Note: the PDK is modified. The flow below ran on ASAP7 with modified .lib files, in which the cells' delays, pin capacitances and power were randomly rescaled. The results are therefore not those of the original ASAP7. The other PDK files (.lef, .gds, wire RC) are unchanged.

<file path="config.mk">
export PLATFORM = asap7
export DESIGN_NAME = contador_universal
export DESIGN_NICKNAME = d
export VERILOG_FILES = /design/src/rtl/contador_universal.sv
export SDC_FILE = /design/constraint.sdc
export NUM_CORES = 1
export LEC_CHECK = 0
export BUFFER_PORTS_ARGS = -buffer_cell BUFx2_ASAP7_75t_R
export CAP_MARGIN = 20
export CORE_AREA = 1 1 5.1 5.3
export CORNER = WC
export CTS_BUF_LIST = BUFx4_ASAP7_75t_R
export CTS_CLUSTER_DIAMETER = 5
export DETAILED_ROUTE_END_ITERATION = 16
export DIE_AREA = 0 0 6.1 6.3
export PLACE_DENSITY = 0.67
export SLEW_MARGIN = 10
export SYNTH_ARGS = -nofsm -noshare
export SYNTH_HDL_FRONTEND = slang
export SYNTH_SLANG_ARGS = --single-unit
export WC_NLDM_LIB_FILES = /design/modified/asap7sc7p5t_AO_RVT_SS_nldm_211120.lib /design/modified/asap7sc7p5t_INVBUF_RVT_SS_nldm_220122.lib /design/modified/asap7sc7p5t_OA_RVT_SS_nldm_211120.lib /design/modified/asap7sc7p5t_SIMPLE_RVT_SS_nldm_211120.lib /design/modified/asap7sc7p5t_SEQ_RVT_SS_nldm_220123.lib
</file>
<file path="constraint.sdc">
# times in ps, capacitances in fF
create_clock -name clk -period 600 [get_ports clk]
set_input_delay 90 -clock clk [delete_from_list [all_inputs] [get_ports clk]]
set_output_delay 90 -clock clk [all_outputs]
set_load 1 [all_outputs]
</file>
<file path="src/rtl/contador_universal.sv">
// Universal up/down counter with programmable terminal value, wrap or saturate
// at the limits, synchronous clear/load and a registered limit-event pulse.
module contador_universal #(
    parameter int unsigned WIDTH = 4,
    parameter int unsigned MAX   = 9
) (
    input  logic             clk,
    input  logic             reset,
    input  logic             enable,
    input  logic             up_down,
    input  logic             sat_mode,
    input  logic             clear,
    input  logic             load,
    input  logic [WIDTH-1:0] din,
    output logic [WIDTH-1:0] salida,
    output logic             tc,
    output logic             wrap
);

    localparam logic [WIDTH-1:0] MAX_V = WIDTH'(MAX);

    generate
        if (WIDTH < 2 || WIDTH > 32) begin : g_bad_width
            $error("contador_universal: WIDTH must be in 2..32");
        end
        if (MAX < 1 || (WIDTH < 32 && MAX > (32'd1 << WIDTH) - 32'd1)) begin : g_bad_max
            $error("contador_universal: MAX must be in 1..2^WIDTH-1");
        end
    endgenerate

    logic [WIDTH-1:0] salida_q, salida_d;
    logic             wrap_q, wrap_d;
    logic [WIDTH-1:0] limit;
    logic             at_limit;
    logic [WIDTH-1:0] din_clamped;
    logic [WIDTH-1:0] count_next;

    assign limit       = up_down ? MAX_V : '0;
    assign at_limit    = (salida_q == limit);
    assign din_clamped = (din > MAX_V) ? MAX_V : din;

    // At the limit the counter either stays put (saturate) or jumps to the
    // opposite end of the range, which is not the natural overflow unless MAX is all-ones.
    always_comb begin
        count_next = salida_q;
        if (at_limit) begin
            if (sat_mode)
                count_next = salida_q;
            else
                count_next = up_down ? '0 : MAX_V;
        end else if (up_down) begin
            count_next = salida_q + WIDTH'(1);
        end else begin
            count_next = salida_q - WIDTH'(1);
        end
    end

    always_comb begin
        salida_d = salida_q;
        wrap_d   = 1'b0;
        if (clear) begin
            salida_d = '0;
        end else if (load) begin
            salida_d = din_clamped;
        end else if (enable) begin
            salida_d = count_next;
            wrap_d   = at_limit;
        end
    end

    always_ff @(posedge clk or posedge reset) begin
        if (reset) begin
            salida_q <= '0;
            wrap_q   <= 1'b0;
        end else begin
            salida_q <= salida_d;
            wrap_q   <= wrap_d;
        end
    end

    assign salida = salida_q;
    assign wrap   = wrap_q;
    assign tc     = at_limit;

endmodule

</file>
<file path="asap7_excerpts/config.mk">
# Some lines of asap7/config.mk
# The design's config.mk overrides what is set with ?=.
export DONT_USE_CELLS          = *x1p*_ASAP7* *xp*_ASAP7*
export DONT_USE_CELLS          += SDF* ICG*
export IO_PLACER_H             ?= M4
export IO_PLACER_V             ?= M5
export MIN_ROUTING_LAYER       ?= M2
export MIN_CLK_ROUTING_LAYER   ?= M4
export MAX_ROUTING_LAYER       ?= M7
</file>
<file path="asap7_excerpts/tech.lef">
# Some lines of asap7/lef/asap7_tech_1x_201209.lef
LAYER M1
  TYPE ROUTING ;
  DIRECTION VERTICAL ;
  PITCH 0.036 ;
  WIDTH 0.018 ;
END M1
LAYER M2
  TYPE ROUTING ;
  DIRECTION HORIZONTAL ;
  WIDTH 0.018 ;
  PITCH 0.045 0.036 ;
END M2
LAYER M3
  TYPE ROUTING ;
  DIRECTION VERTICAL ;
  PITCH 0.036 ;
  WIDTH 0.018 ;
END M3
LAYER M4
  TYPE ROUTING ;
  DIRECTION HORIZONTAL ;
  PITCH 0.048 ;
  WIDTH 0.024 ;
END M4
LAYER M5
  TYPE ROUTING ;
  DIRECTION VERTICAL ;
  PITCH 0.048 ;
  WIDTH 0.024 ;
END M5
LAYER M6
  TYPE ROUTING ;
  DIRECTION HORIZONTAL ;
  PITCH 0.064 ;
  WIDTH 0.032 ;
END M6
LAYER M7
  TYPE ROUTING ;
  DIRECTION VERTICAL ;
  PITCH 0.064 ;
  WIDTH 0.032 ;
  TYPE ROUTING ;
  DIRECTION VERTICAL ;
END M7
# Some lines of asap7/lef/asap7sc7p5t_28_R_1x_220121a.lef
SITE asap7sc7p5t
  CLASS CORE ;
  SIZE 0.054 BY 0.270 ;
END asap7sc7p5t
</file>
<file path="asap7_excerpts/setRC.tcl">
# Some lines of asap7/setRC.tcl
# kohm/um and fF/um, for estimates until the routed wires are extracted.
set_layer_rc -layer M2 -resistance 4.62311E-02 -capacitance 1.84542E-01
set_layer_rc -layer M3 -resistance 3.63251E-02 -capacitance 1.53955E-01
set_layer_rc -layer M4 -resistance 2.03083E-02 -capacitance 1.89434E-01
set_layer_rc -layer M5 -resistance 1.93005E-02 -capacitance 1.71593E-01
set_layer_rc -layer M6 -resistance 1.18619E-02 -capacitance 1.76146E-01
set_layer_rc -layer M7 -resistance 1.25311E-02 -capacitance 1.47030E-01
set_wire_rc -signal -resistance 3.23151E-02 -capacitance 1.73323E-01
set_wire_rc -clock -resistance 5.13971E-02 -capacitance 1.44549E-01
</file>
<file path="asap7_excerpts/modified/cells.lib">
/* modified .lib: these are not the original PDK's values */
/* Excerpt of the modified library that the flow read. It holds, for a selection of cell families,
   the type with the most total area after synthesis. Some cells of the worst setup path after
   layout are included. Some of that path's arcs have their delay table, with only the index points
   near the path's slews and loads. Where several tables fit an arc's edges, the slowest sets its
   delay; tables that set no delay on this path are left out. The other tables are samples, cut to
   their first index points. All files have the units and conditions of the first. Everything else
   is left out. */
/* /design/modified/asap7sc7p5t_AO_RVT_SS_nldm_211120.lib (modified) */
library (asap7sc7p5t_AO_RVT_SS_nldm_211120) {
  delay_model : table_lookup;
  capacitive_load_unit (1,ff);
  leakage_power_unit : "1pW";
  time_unit : "1ps";
  voltage_unit : "1V";
  nom_voltage : 0.63;
  lu_table_template (delay_template_7x7_x1) {
    variable_1 : input_net_transition;
    variable_2 : total_output_net_capacitance;
  }
  cell (AO21x1_ASAP7_75t_R) {
    area : 0.08748;
    pin (Y) {
      direction : output;
      function : "(A1 * A2) + (B)";
      timing () {
        related_pin : "A2";
        timing_sense : positive_unate;
        timing_type : combinational;
        cell_fall (delay_template_7x7_x1) {
          index_1 ("20, 40");
          index_2 ("0.72, 1.44, 2.88");
          values ( \
            "46.763, 53.3051, 64.6107", \
            "54.9866, 61.4421, 72.7771" \
          );
        }
      }
    }
    pin (A1) {
      direction : input;
      capacitance : 0.596827;
    }
    pin (A2) {
      direction : input;
      capacitance : 0.612772;
    }
    pin (B) {
      direction : input;
      capacitance : 0.613804;
    }
  }
  cell (AO32x1_ASAP7_75t_R) {
    area : 0.11664;
    leakage_power () {
      value : 2147.56;
    }
    pin (Y) {
      direction : output;
      function : "(A1 * A2 * A3) + (B1 * B2)";
      timing () {
        related_pin : "A3";
        timing_sense : positive_unate;
        timing_type : combinational;
        when : "(A1 * A2 * B1 * !B2)";
        cell_fall (delay_template_7x7_x1) {
          index_1 ("20, 40");
          index_2 ("0.72, 1.44");
          values ( \
            "69.3258, 76.8925", \
            "76.5107, 84.0864" \
          );
        }
      }
    }
    pin (A1) {
      direction : input;
      capacitance : 0.541694;
    }
    pin (A2) {
      direction : input;
      capacitance : 0.444111;
    }
    pin (A3) {
      direction : input;
      capacitance : 0.500139;
    }
    pin (B1) {
      direction : input;
      capacitance : 0.481855;
    }
    pin (B2) {
      direction : input;
      capacitance : 0.432789;
    }
  }
}
/* /design/modified/asap7sc7p5t_INVBUF_RVT_SS_nldm_220122.lib (modified) */
library (asap7sc7p5t_INVBUF_RVT_SS_nldm_211120) {
  lu_table_template (delay_template_7x7_x1) {
    variable_1 : input_net_transition;
    variable_2 : total_output_net_capacitance;
  }
  power_lut_template (power_template_7x7_x1) {
    variable_1 : input_transition_time;
    variable_2 : total_output_net_capacitance;
  }
  cell (BUFx2_ASAP7_75t_R) {
    area : 0.0729;
    leakage_power () {
      value : 3319.18;
    }
    pin (Y) {
      direction : output;
      function : "A";
      timing () {
        related_pin : "A";
        timing_sense : positive_unate;
        timing_type : combinational;
        cell_rise (delay_template_7x7_x1) {
          index_1 ("5, 10");
          index_2 ("1.44, 2.88, 5.76");
          values ( \
            "28.3122, 34.4576, 45.6639", \
            "30.5129, 36.6857, 47.7767" \
          );
        }
      }
    }
    pin (A) {
      direction : input;
      capacitance : 0.562215;
    }
  }
  cell (INVx1_ASAP7_75t_R) {
    area : 0.04374;
    leakage_power () {
      value : 919.305;
    }
    pin (Y) {
      direction : output;
      function : "!A";
      internal_power () {
        related_pin : "A";
        rise_power (power_template_7x7_x1) {
          index_1 ("5, 10, 20");
          index_2 ("0.72, 1.44");
          values ( \
            "0.0776615, 0.0788604", \
            "0.0754415, 0.0771503", \
            "0.0728977, 0.0740791" \
          );
        }
      }
    }
    pin (A) {
      direction : input;
      capacitance : 0.613492;
    }
  }
  cell (INVx2_ASAP7_75t_R) {
    area : 0.05832;
    pin (Y) {
      direction : output;
      function : "!A";
      timing () {
        related_pin : "A";
        timing_sense : negative_unate;
        timing_type : combinational;
        cell_rise (delay_template_7x7_x1) {
          index_1 ("20, 40, 80, 160");
          index_2 ("2.88, 5.76, 11.52");
          values ( \
            "21.3276, 31.5356, 51.7274", \
            "28.6472, 39.7809, 59.9517", \
            "38.3359, 54.0135, 76.9297", \
            "50.7309, 72.5501, 104.838" \
          );
        }
      }
    }
    pin (A) {
      direction : input;
      capacitance : 1.17592;
    }
  }
}
/* /design/modified/asap7sc7p5t_OA_RVT_SS_nldm_211120.lib (modified) */
library (asap7sc7p5t_OA_RVT_SS_nldm_211120) {
  lu_table_template (delay_template_7x7_x1) {
    variable_1 : input_net_transition;
    variable_2 : total_output_net_capacitance;
  }
  cell (OA21x2_ASAP7_75t_R) {
    area : 0.10206;
    leakage_power () {
      value : 5415.63;
    }
    pin (Y) {
      direction : output;
      function : "(A1 * B) + (A2 * B)";
      timing () {
        related_pin : "A1";
        timing_sense : positive_unate;
        timing_type : combinational;
        cell_rise (delay_template_7x7_x1) {
          index_1 ("5, 10, 20");
          index_2 ("1.44, 2.88, 5.76");
          values ( \
            "30.8012, 36.7195, 47.0491", \
            "32.363, 38.2894, 48.6224", \
            "35.8843, 41.7825, 52.1233" \
          );
        }
      }
    }
    pin (A1) {
      direction : input;
      capacitance : 0.507875;
    }
    pin (A2) {
      direction : input;
      capacitance : 0.537495;
    }
    pin (B) {
      direction : input;
      capacitance : 0.526292;
    }
  }
}
/* /design/modified/asap7sc7p5t_SIMPLE_RVT_SS_nldm_211120.lib (modified) */
library (asap7sc7p5t_SIMPLE_RVT_SS_nldm_211120) {
  lu_table_template (delay_template_7x7_x1) {
    variable_1 : input_net_transition;
    variable_2 : total_output_net_capacitance;
  }
  power_lut_template (power_template_7x7_x1) {
    variable_1 : input_transition_time;
    variable_2 : total_output_net_capacitance;
  }
  cell (AND4x1_ASAP7_75t_R) {
    area : 0.10206;
    leakage_power () {
      value : 1853.76;
    }
    pin (Y) {
      direction : output;
      function : "(A * B * C * D)";
      timing () {
        related_pin : "A";
        timing_sense : positive_unate;
        timing_type : combinational;
        cell_rise (delay_template_7x7_x1) {
          index_1 ("5, 10");
          index_2 ("0.72, 1.44, 2.88");
          values ( \
            "32.1298, 37.4717, 46.5367", \
            "32.9814, 38.3042, 47.3016" \
          );
        }
      }
    }
    pin (A) {
      direction : input;
      capacitance : 0.608367;
    }
    pin (B) {
      direction : input;
      capacitance : 0.562035;
    }
    pin (C) {
      direction : input;
      capacitance : 0.55804;
    }
    pin (D) {
      direction : input;
      capacitance : 0.579129;
    }
  }
  cell (FAx1_ASAP7_75t_R) {
    area : 0.20412;
    leakage_power () {
      value : 5202.07;
    }
    pin (CON) {
      direction : output;
      function : "(!A * !B) + (!A * !CI) + (!B * !CI)";
      timing () {
        related_pin : "B";
        timing_sense : negative_unate;
        timing_type : combinational;
        when : "(A * !CI)";
        cell_fall (delay_template_7x7_x1) {
          index_1 ("40, 80");
          index_2 ("0.72, 1.44");
          values ( \
            "47.3981, 56.7841", \
            "62.5451, 74.5468" \
          );
        }
      }
    }
    pin (SN) {
      direction : output;
      function : "(A * B * !CI) + (A * !B * CI) + (!A * B * CI) + (!A * !B * !CI)";
    }
    pin (A) {
      direction : input;
      capacitance : 1.74868;
    }
    pin (B) {
      direction : input;
      capacitance : 1.91336;
    }
    pin (CI) {
      direction : input;
      capacitance : 1.45194;
    }
  }
  cell (NAND2x1_ASAP7_75t_R) {
    area : 0.08748;
    leakage_power () {
      value : 1642.04;
    }
    pin (Y) {
      direction : output;
      function : "(!A) + (!B)";
      timing () {
        related_pin : "A";
        timing_sense : negative_unate;
        timing_type : combinational;
        cell_rise (delay_template_7x7_x1) {
          index_1 ("5, 10");
          index_2 ("0.72, 1.44, 2.88");
          values ( \
            "20.0779, 26.4444, 38.909", \
            "22.2834, 28.7045, 41.2208" \
          );
        }
      }
    }
    pin (A) {
      direction : input;
      capacitance : 0.924899;
    }
    pin (B) {
      direction : input;
      capacitance : 0.924444;
    }
  }
  cell (NOR3x1_ASAP7_75t_R) {
    area : 0.16038;
    leakage_power () {
      value : 2548.53;
    }
    pin (Y) {
      direction : output;
      function : "(!A * !B * !C)";
      timing () {
        related_pin : "A";
        timing_sense : negative_unate;
        timing_type : combinational;
        cell_rise (delay_template_7x7_x1) {
          index_1 ("5, 10, 20");
          index_2 ("0.72, 1.44");
          values ( \
            "12.9236, 17.4018", \
            "13.9147, 18.4414", \
            "16.3332, 20.7344" \
          );
        }
      }
    }
    pin (A) {
      direction : input;
      capacitance : 1.40978;
    }
    pin (B) {
      direction : input;
      capacitance : 1.36657;
    }
    pin (C) {
      direction : input;
      capacitance : 1.31514;
    }
  }
  cell (OR3x1_ASAP7_75t_R) {
    area : 0.08748;
    leakage_power () {
      value : 2343.39;
    }
    pin (Y) {
      direction : output;
      function : "(A) + (B) + (C)";
      timing () {
        related_pin : "A";
        timing_sense : positive_unate;
        timing_type : combinational;
        cell_rise (delay_template_7x7_x1) {
          index_1 ("5, 10");
          index_2 ("0.72, 1.44");
          values ( \
            "15.5931, 19.5434", \
            "17.0068, 20.9765" \
          );
        }
      }
      internal_power () {
        related_pin : "C";
        rise_power (power_template_7x7_x1) {
          index_1 ("5, 10");
          index_2 ("0.72, 1.44, 2.88");
          values ( \
            "0.0637859, 0.0660737, 0.0678783", \
            "0.0625109, 0.0647995, 0.0667255" \
          );
        }
      }
    }
    pin (A) {
      direction : input;
      capacitance : 0.494261;
    }
    pin (B) {
      direction : input;
      capacitance : 0.459813;
    }
    pin (C) {
      direction : input;
      capacitance : 0.460282;
    }
  }
  cell (TIEHIx1_ASAP7_75t_R) {
    area : 0.04374;
    leakage_power () {
      value : 2.5956;
    }
    pin (H) {
      direction : output;
      function : "1";
    }
  }
  cell (XNOR2x2_ASAP7_75t_R) {
    area : 0.16038;
    leakage_power () {
      value : 4624.74;
    }
    pin (Y) {
      direction : output;
      function : "(A * B) + (!A * !B)";
      timing () {
        related_pin : "B";
        timing_sense : negative_unate;
        timing_type : combinational;
        when : "!A";
        cell_fall (delay_template_7x7_x1) {
          index_1 ("20, 40, 80");
          index_2 ("1.44, 2.88");
          values ( \
            "74.975, 82.4763", \
            "82.2296, 89.7433", \
            "92.5846, 100.055" \
          );
        }
      }
    }
    pin (A) {
      direction : input;
      capacitance : 0.830016;
    }
    pin (B) {
      direction : input;
      capacitance : 0.790088;
    }
  }
}
/* /design/modified/asap7sc7p5t_SEQ_RVT_SS_nldm_220123.lib (modified) */
library (asap7sc7p5t_SEQ_RVT_SS_nldm_220123) {
  lu_table_template (delay_template_7x7) {
    variable_1 : input_net_transition;
    variable_2 : total_output_net_capacitance;
  }
  power_lut_template (passive_power_template_7x1) {
    variable_1 : input_transition_time;
  }
  cell (DFFASRHQNx1_ASAP7_75t_R) {
    area : 0.37908;
    leakage_power () {
      value : 8489.31;
    }
    pin (QN) {
      direction : output;
      function : "IQN";
      timing () {
        related_pin : "CLK";
        timing_sense : non_unate;
        timing_type : rising_edge;
        cell_fall (delay_template_7x7) {
          index_1 ("10, 20");
          index_2 ("2.88, 5.76");
          values ( \
            "88.83, 106.08", \
            "91.9237, 109.182" \
          );
        }
      }
    }
    pin (CLK) {
      direction : input;
      capacitance : 0.368885;
      internal_power () {
        when : "(!D * !RESETN * !SETN * !QN)";
        rise_power (passive_power_template_7x1) {
          index_1 ("5, 10, 20");
          values ( \
            "0.23774, 0.23598, 0.233191" \
          );
        }
      }
    }
    pin (D) {
      direction : input;
      capacitance : 0.448639;
    }
    pin (RESETN) {
      direction : input;
      capacitance : 0.598421;
    }
    pin (SETN) {
      direction : input;
      capacitance : 0.872448;
    }
    ff (IQN,IQNN) {
      clear : "!SETN";
      clocked_on : "CLK";
      next_state : "!D";
      preset : "!RESETN";
    }
  }
}
</file>
(results with the modified .lib)
# Use of the excerpt's cells after synthesis
# synth_cell_usage
cell,n,area_um2
DFFASRHQNx1,5,1.895
OR3x1,6,0.525
INVx1,9,0.394
AO32x1,3,0.350
AND4x1,3,0.306
OA21x2,3,0.306
NAND2x1,3,0.262
FAx1,1,0.204
AO21x1,2,0.175
INVx2,3,0.175
NOR3x1,1,0.160
XNOR2x2,1,0.160
BUFx2,1,0.073
TIEHIx1,1,0.044
other types (12),12,1.400
total,54,6.430

# Cell delays on the worst setup path of the routed design
# Extracted parasitics: loads include the wires, and delays are computed at the effective capacitance, not at the whole load.
# layout_path_start
kind,register to register
launch_clock_arrival_ps,74.7
# layout_path_arcs
cell,arc,edge_in_out,input_wire_delay_ps,input_transition_ps,load_cap_fF,cell_delay_ps,t_out_ps
DFFASRHQNx1,CLK to QN,rise to fall,0.0,18.6,3.56,95.3,170.0
INVx2,A to Y,fall to rise,0.5,57.3,4.68,40.8,211.4
FAx1,B to CON,rise to fall,0.3,53.1,0.97,55.9,267.6
XOR2x2,B to Y,fall to rise,0.1,63.2,0.83,84.6,352.3
XNOR2x2,B to Y,rise to fall,0.1,23.3,0.66,72.1,424.5
AO21x1,A2 to Y,fall to fall,0.0,20.7,0.60,46.0,470.5
AO32x1,A3 to Y,fall to fall,0.0,21.9,0.62,69.0,539.6
# layout_capture
arrival_ps,539.6
required_ps,667.3
slack_ps,127.7

(results with the modified .lib)
==> run metrics <==
status complete, no violations; half-perimeter wire length after placement 109 um; Worst Clk Skew 1.61 ps; Hold Fails Final Rpt 0; core footprint 16.4 um^2; # hold bufs at CTS 0; Die Wd 6.10 um; CP required 667 ps; post-CTS setup buffers 0; Setup crit start kind flip-flop; max-slew violations 0; power share of the clock group 32.3%; synth warn 1; share of cells above drive strength 1 44.2%; final number of setup-violating endpoints 0; Final nets 90; Internal 16.8 uW; H-tree Lvls 1; Finished Core Util 54.8%; DRT iter0 DRCs 4; Placer Congestion 0.493; post-layout power 26.1 uW; Logic pwr share 37.5%; setup TNS 0 ps; Tot GR Track Use 4.47%; Final ANT Viol Nets 0; first-pass iteration count of the detailed router 2; Mapped Area 6.43 um^2; Clock Sinks 5; critical path class reg -> reg; Fin Hold WS 37.7 ps; critical path endpoint category flip-flop; Mapped Cells 54; chip height 6.30 um; clock buffer depth 2; Area Growth Syn to Fin 39.7%; port bufs 16; Max Clock Freq 2120 MHz; Remaining DRCs 0; via count 566; area leader, netlist DFFASRHQNx1; HP Class in -> async; vias in the first global route 560; GRT overflow 0; first-pass GRT wire length 221 um; n_diodes 0; CP arrival 540 ps; slew margin rel. 71.8%; flip-flop and latch count after synthesis 5; Resized Gates After CTS 0; Skew-Pair Late Insertion Delay 75 ps; Non-Filler Instances 107; Worst Tran Pin Value 90.2 ps; CP max FO 5; max-cap check violation count 0; final period utilization 78.7%; CTS tree built; Initial Utilization 39.2%; Clock Pin Slew Worst Setup and Hold Paths 19 ps; die area 38.4 um^2; DRT Wirelength 126 um; post-DR wirelength/cell 1.18 um; peak supply drop 0.859 mV; R2R Setup Slk 128 ps; Yosys cell types 26; switch share 35.2%; Rows 15; Psw 9.19 uW; CTS root buffer BUFx4; Leakage 0.142 uW; largest net degree at the start of global routing 11; top cells by area, synth DFFASRHQNx1 29%, OR3x1 8.2%, INVx1 6.1%; power density cells 2910 mW/mm^2; share of the yosys chip area belonging to registers 29.5%; syn_area_per_cell 0.119 um^2; RSZ-0062 raised after global routing no; Via density 5.29; Tmin final 472 ps; share of the synthesized area in the top cell type 29.5%; Cells after DPL 103; TritonCTS buffer count 3; I/O Pins 17; sequential share of power 30.2%
synth_stat cells:
master,count
AO32x1,3
OA21x2,3
NAND2x1,3
OAI21x1,1
AO221x1,1
OR4x1,1
OA211x2,1
DFFASRHQNx1,5
AND4x1,3
OR2x2,1
AND3x1,1
AO21x1,2
AOI211x1,1
XOR2x2,1
AO22x2,1
XNOR2x2,1
AND2x2,1
TIEHIx1,1
NOR3x1,1
INVx1,9
FAx1,1
BUFx2,1
OR3x1,6
INVx2,3
AO21x2,1
INVx3,1
critical path, stage by stage (launching register included):
cell and delay (ps):
DFFASRHQNx1 95, INVx2 41, FAx1 56, XOR2x2 85, XNOR2x2 72, AO21x1 46, AO32x1 69
power by group through the flow:
stage	combinational, uW	sequential (uW)	clock (uW)
6_report	9.80	7.88	8.45
5_1_grt	10.4	7.92	9.07
4_1_cts	9.84	7.86	8.55
3_5_place_dp	9.81	7.98	0
3_3_place_gp	9.78	7.95	0
2_1_floorplan	7.55	7.78	0
cell type report:
type	instances	area, um^2
Multi-Input combinational cell	34	3.78
Sequential cell	5	1.90
Tie cell	5	0.219
Timing Repair Buffer	16	1.17
Fill cell	103	7.42
Inverter	13	0.642
Clock buffer	4	0.408
Tap cell	30	0.875
placed cells by master, fill, tap and decap left out, types with 2 or more instances in the layout:
cell / count
AND4x1: 3
OR3x1: 6
DFFASRHQNx1: 5
NAND2x1: 3
BUFx4: 4
OA21x2: 3
TIEHIx1: 5
INVx1: 9
BUFx2: 16
AO32x1: 3
AO21x1: 2
INVx2: 3
flip-flops by register name (all words and copies together), names as in the netlist:
signal,flops
salida,4
wrap,1
routing by layer:
metal  track usage (%)  routed length (um)  up-vias
M1                   -                   -      226
M2                9.39                  48      291
M3                8.14                  58       37
M4                1.15                   9       12
M5                3.37                   9        0
M6                   0                   0        0
M7                   0                   0        -
through the flow:
stage	area, um^2	worst slack, ps
6_report	8.98	128
5_1_grt	8.98	114
4_1_cts	8.98	129
3_5_place_dp	8.57	124
3_3_place_gp	8.57	128
2_1_floorplan	6.60	148
cell families after synthesis:
group	Yosys count	share of synthesized area [%]
and+or+nand+nor	17	25.2
AOI/OAI and AO/OA	14	25.4
buffers and inverters	14	11.1
DFF	5	29.5
xor gates and xnor gates	2	4.99
adders and majority gates	1	3.17
other	1	0.680
final timing paths:
path | to | depth (start not counted) | start
worst max-delay path | salida[2]$_DFFE_PP0P_ | 6 | salida[0]$_DFFE_PP0P_
worst min-delay path | salida[0]$_DFFE_PP0P_ | 2 | reset
worst max register to register | salida[2]$_DFFE_PP0P_ | 6 | salida[0]$_DFFE_PP0P_
worst min register to register | salida[2]$_DFFE_PP0P_ | 2 | salida[2]$_DFFE_PP0P_
max in group asynchronous | salida[3]$_DFFE_PP0P_ | 2 | reset
min in group clk | wrap$_DFF_PP0_ | 2 | enable
Power figures use the tool's default switching activity.
